===== config.mk =====
export PLATFORM = ihp-sg13g2
export DESIGN_NAME = uart9_rx
export DESIGN_NICKNAME = d
export VERILOG_FILES = /design/src/rtl/uart9_rx.sv
export SDC_FILE = /design/constraint.sdc
export NUM_CORES = 1
export LEC_CHECK = 0
export ABC_CLOCK_PERIOD_IN_PS = 1900
export BUFFER_PORTS_ARGS = -buffer_cell sg13g2_buf_2
export CAP_MARGIN = 15
export CELL_PAD_IN_SITES_DETAIL_PLACEMENT = 1
export CELL_PAD_IN_SITES_GLOBAL_PLACEMENT = 1
export CORE_AREA = 18 18 133 136
export DETAILED_ROUTE_END_ITERATION = 8
export DIE_AREA = 0 0 151 154
export GPL_TIMING_DRIVEN = 0
export PLACE_DENSITY = 0.8
export SYNTH_ARGS = -nofsm -noshare
export SYNTH_HDL_FRONTEND = slang
export SYNTH_SLANG_ARGS = --single-unit

===== constraint.sdc =====
create_clock -name ct_rxclk -period 1.9 [get_ports ct_rxclk]
set_input_delay 0.38 -clock ct_rxclk [delete_from_list [all_inputs] [get_ports ct_rxclk]]
set_output_delay 0.38 -clock ct_rxclk [all_outputs]
set_load 0.01 [all_outputs]

===== src/rtl/uart9_rx.sv =====
// uart9_rx: 9-bit async serial receiver, 16x oversampled, with a small
// receive FIFO and the uld_rx_data / rx_data / rx_empty unload handshake.
module uart9_rx #(
  parameter int DEPTH = 4,
  parameter int OVS   = 16
) (
  input  logic       ct_rxclk,
  input  logic       reset,
  input  logic       rx_enable,
  input  logic       rx_in,
  input  logic       uld_rx_data,
  output logic [8:0] rx_data,
  output logic       rx_empty,
  output logic       rx_overrun,
  output logic       rx_frame_err,
  output logic       rx_busy
);
  localparam int CW = $clog2(OVS);
  localparam int AW = $clog2(DEPTH);
  localparam logic [CW-1:0] CNT_HALF = CW'(OVS/2 - 1);
  localparam logic [CW-1:0] CNT_LAST = CW'(OVS - 1);
  localparam logic [AW:0]   FULL_CNT = (AW+1)'(DEPTH);

  typedef enum logic [2:0] {IDLE, START, DATA, STOP, BRK} state_t;

  state_t          state, state_nxt;
  logic [CW-1:0]   cnt, cnt_nxt;
  logic [3:0]      bitn, bitn_nxt;
  logic [8:0]      shift, shift_nxt;
  logic            stop_ok, stop_bad;
  logic            s1, s2, rxs;

  logic [8:0]      mem [DEPTH];
  logic [AW-1:0]   wptr, rptr;
  logic [AW:0]     count, count_nxt;
  logic            full, pop, push, ovr_set;

  // two-flop synchronizer; idles high so reset never looks like a start bit
  always_ff @(posedge ct_rxclk or negedge reset) begin
    if (!reset) begin
      s1 <= 1'b1;
      s2 <= 1'b1;
    end else begin
      s1 <= rx_in;
      s2 <= s1;
    end
  end
  assign rxs = s2;

  // receive FSM state, counters and shift register
  always_ff @(posedge ct_rxclk or negedge reset) begin
    if (!reset) begin
      state <= IDLE;
      cnt   <= '0;
      bitn  <= '0;
      shift <= '0;
    end else begin
      state <= state_nxt;
      cnt   <= cnt_nxt;
      bitn  <= bitn_nxt;
      shift <= shift_nxt;
    end
  end

  // next-state: start validated at mid-bit, data/stop sampled every OVS cycles
  always_comb begin
    state_nxt = state;
    cnt_nxt   = cnt;
    bitn_nxt  = bitn;
    shift_nxt = shift;
    stop_ok   = 1'b0;
    stop_bad  = 1'b0;
    if (!rx_enable) begin
      state_nxt = IDLE;
      cnt_nxt   = '0;
      bitn_nxt  = '0;
    end else begin
      case (state)
        IDLE: begin
          if (!rxs) begin
            state_nxt = START;
            cnt_nxt   = '0;
          end
        end
        START: begin
          cnt_nxt = cnt + 1'b1;
          if (cnt == CNT_HALF) begin
            if (!rxs) begin
              state_nxt = DATA;
              cnt_nxt   = '0;
              bitn_nxt  = '0;
            end else begin
              state_nxt = IDLE;
            end
          end
        end
        DATA: begin
          cnt_nxt = cnt + 1'b1;
          if (cnt == CNT_LAST) begin
            shift_nxt[bitn] = rxs;
            cnt_nxt         = '0;
            if (bitn == 4'd8) state_nxt = STOP;
            else              bitn_nxt  = bitn + 1'b1;
          end
        end
        STOP: begin
          cnt_nxt = cnt + 1'b1;
          if (cnt == CNT_LAST) begin
            cnt_nxt = '0;
            if (rxs) begin
              stop_ok   = 1'b1;
              state_nxt = IDLE;
            end else begin
              stop_bad  = 1'b1;
              state_nxt = BRK;
            end
          end
        end
        BRK: begin
          // a held-low break must end before a new start can be seen
          if (rxs) state_nxt = IDLE;
        end
        default: state_nxt = IDLE;
      endcase
    end
  end

  assign rx_busy = (state != IDLE);

  // a pop on a full FIFO frees the slot for a same-edge push
  assign full    = (count == FULL_CNT);
  assign pop     = uld_rx_data && (count != '0);
  assign push    = stop_ok && (!full || pop);
  assign ovr_set = stop_ok && full && !pop;

  // occupancy next-state, also drives registered rx_empty
  always_comb begin
    count_nxt = count;
    if (push && !pop)      count_nxt = count + 1'b1;
    else if (pop && !push) count_nxt = count - 1'b1;
  end

  // FIFO storage
  always_ff @(posedge ct_rxclk) begin
    if (push) mem[wptr] <= shift;
  end

  // FIFO pointers, output word, empty and sticky flags (set beats clear)
  always_ff @(posedge ct_rxclk or negedge reset) begin
    if (!reset) begin
      wptr         <= '0;
      rptr         <= '0;
      count        <= '0;
      rx_data      <= '0;
      rx_empty     <= 1'b1;
      rx_overrun   <= 1'b0;
      rx_frame_err <= 1'b0;
    end else begin
      count    <= count_nxt;
      rx_empty <= (count_nxt == '0);
      if (push) wptr <= wptr + 1'b1;
      if (pop) begin
        rptr    <= rptr + 1'b1;
        rx_data <= mem[rptr];
      end
      if (ovr_set)   rx_overrun <= 1'b1;
      else if (pop)  rx_overrun <= 1'b0;
      if (stop_bad)  rx_frame_err <= 1'b1;
      else if (pop)  rx_frame_err <= 1'b0;
    end
  end
endmodule


==> out/metrics.yaml <==
worst_setup_path:
  critPathCaptureType: "flip-flop"
  crit_path_cell_trace: "buf_1 > buf_1 > nand2b_2 > nor3_2 > nor2b_2 > nand3_1 > buf_4 > buf_1 > mux2_1"
  cp_top_family: "simple AND/OR/NAND/NOR gates"
  cp.arrival_ps: 1920
  rrSetupSlack_ps: 190
  r2r-start: "state[0]"
  crit_cells: 9
  crit_buf_inv: 4
  reg2reg_depth: 9
  cpPeakStageDelay_ps: 210
  worst-path-max-fanout: 8
  crit_top_cell: "buf_1"
  path_class: "flip-flop to flip-flop"
  critical_path_required_ps: 2110
  crit_start: "state[0]"
  crit_path_end: "mem[3][3]"
  worst_setup_path_start_kind: "flip-flop"
  slowest_stage: "nor2b_2"
  r2r_end: "mem[3][3]"
timing:
  slew_viol_final: 0
  timing.final.crit_period_ps: 1710
  setup_viol: 0
  hold_viol_final: 0
  drv_fanout: 1
  rsz0062_at_grt: "false"
  worst_slack_ps: 191
  fmax_mhz: 585
  relSlewSlack_pct: 84.2
  min_period_over_period_pct: 89.9
  fin_skew_ps: 5.24
  worst_slew_pin_slew_ps: 395
power_and_ir_drop:
  combPwrFrac_pct: 14.8
  power_mw: 3.97
  seqPwrFrac_pct: 58.5
  p_sw_share_pct: 18.3
  power.share.clock_pct: 26.6
  ir_drop_uv: 3770
  p_int_mw: 3.24
  p_switching_mw: 0.727
  p_leak_nw: 345
  power.density_nw_per_um2: 524
routing:
  route.metal3.wl_mm: 4.80
  wl_metal2_mm: 6.09
  route.metal4.wl_um: 155
  first_iter_violations: 157
  drt_wl_total_mm: 11.0
  wl_per_cell_um: 28.0
  vias_per_cell: 6.22
  final_antenna_net_count: 0
  drc: 0
  first_pass_iters: 5
  vias: 2457
synth:
  ys_top_cells_by_area: "dfrbpq_1 (57%), mux2_1 (15%), mux4_1 (5.2%)"
  synth_comb_area_leader: "multiplexers"
  seq_area_frac_synth_pct: 57.2
  synth_compound_area_share_pct: 4.78
  syn_area_um2: 6600
  muxShareOfSynthArea_pct: 20.6
  synth.distinct_cells: 30
  synth-main-ff-cell: "dfrbpq_1"
  yosysWarnings: 1
  synth-xor-area-share_pct: 1.76
  ys_seq_elements: 77
  synth_most_common_cell: "dfrbpq_1"
  avgSynthCellArea_um2: 21.9
  synthTopCellsByCount: "dfrbpq_1 (77), mux2_1 (56), nor2_1 (21), inv_1 (16)"
  yosysTopAreaCellShare_pct: 57.2
  synth_top_area_cell: "dfrbpq_1"
  syn_inst: 301
  yosys.area_share.simple_pct: 12.3
finish:
  finalNetCount: 399
  layout-drive-gt1-share_pct: 11.1
  final_util_pct: 58.3
  final_cell_count_no_fill: 395
  syn_to_final_growth_pct: 15.0
  antenna_cells: 0
  fin_area_um2: 7580
  seq_area_um2: 3770
  n_fill_cell: 783
  multi_input_area_um2: 2610
clock_network:
  clock_latency_ps: 330
  cts_root_buf: "buf_4"
  clkSinkCount: 77
  numCtsBuffers: 17
  cts_tree: "built"
  cts_max_path_buffers: 2
  htree_levels: 4
  hold_buffers: 0
  clkTransAtPathRegs_ps: 40
global_route:
  grt_first_pass_wirelength_mm: 17.9
  overflow: 0
  grt_pass1_vias: 2685
  grt_use_total_pct: 6.95
  grt_max_degree: 17
  antenna_found_initial: 0
outcome:
  status: "finished, violations left"
  violations: "fanout limit"
die:
  tap-cell-count: 0
  dieArea_um2: 23300
  core_um2: 13000
  rows: 30
  boundaryPins: 18
  die_w_um: 151
  start_util_pct: 50.7
  die-height_um: 154
min_path:
  hold_class: "primary input to flip-flop"
  worstHoldStart: "rx_in"
place:
  place_inst: 373
  detailedPlacementHpwl_mm: 8.27
  pre_cts_slack_ps: -57.9
  place.gp.congestion: 0.460
  port_buffers: 16
  placed_cell_area_um2: 7150
flow_run:
  maxCapViolCount: 0
through the flow:
stage	hold WS (ps)	setup TNS (ps)
floorplan	184	0
global route	119	0
global placement	185	0
finish	153	0
detailed placement	186	-414
CTS	135	0
area by class of cell:
class / count / area share [%]
sequential: 77 / 49.7
inverter: 16 / 1.15
clock inverter: 3 / 0.215
timing repair buffer: 39 / 4.21
clock buffer: 17 / 5.17
buffer: 12 / 1.65
tie: 36 / 3.44
multi-input combinational: 195 / 34.4
cell usage in the layout (no fill, tap or decap), drive strengths merged, types with 2 or more instances in the layout:
cell type  count
dfrbpq        77
buf           68
mux2          56
tiehi         36
nor2          21
inv           19
a21oi         11
o21ai         11
nand2b        10
nor2b         10
nor3          10
mux4           9
nand2          8
nand3          8
xnor2          7
nor4           6
a22oi          6
nand4          5
and2           5
a21o           4
nand3b         2
or2            2
timing repair:
action | CTS | global route
setup buffers | 2 | 0
gates resized for setup | 1 | 3
setup endpoints to repair | 9 | 31
pin swaps | 1 | 0
registers in the layout (all words and copies together) (netlist names):
signal / count
bitn: 4
rx_frame_err: 1
count: 3
rptr: 2
s1: 1
rx_data: 9
rx_empty: 1
state: 3
mem: 36
cnt: 4
rx_overrun: 1
shift: 9
rxs: 1
wptr: 2
kinds of logic (layout without fill, tap and decap cells):
group                     count (synthesis)  count (layout)
and+or+nand+nor                          90              90
DFF                                      77              77
muxes                                    65              65
AOI/OAI and AO/OA                        32              32
buffers and inverters                    28              87
xor gates and xnor gates                  8               8
other                                     1              36
worst min path at each step:
stage,end,slack (ps),depth (start not counted)
global route,s1,120,2
global placement,rxs,180,0
floorplan,rxs,180,0
finish,s1,150,2
detailed placement,rxs,190,0
CTS,s1,130,2
per-layer routing:
metal / part of all wire [%] / up-vias / GRT usage, %
Metal5: 0 / - / 0
Metal4: 1.4 / 0 / 0
Metal1: - / 1289 / -
Metal3: 43 / 33 / 11.3
Metal2: 55 / 1135 / 17.1
power by group through the flow:
stage	Combinational (mW)	Clock [mW]	Sequential (mW)
after CTS	0.589	1.08	2.32
final	0.589	1.06	2.32
after global placement	0.553	0	2.34
after detailed placement	0.587	0	2.35
after global routing	0.637	1.14	2.33
after floorplan	0.451	0	2.34
Note: power is estimated with default switching activity, not from simulation.
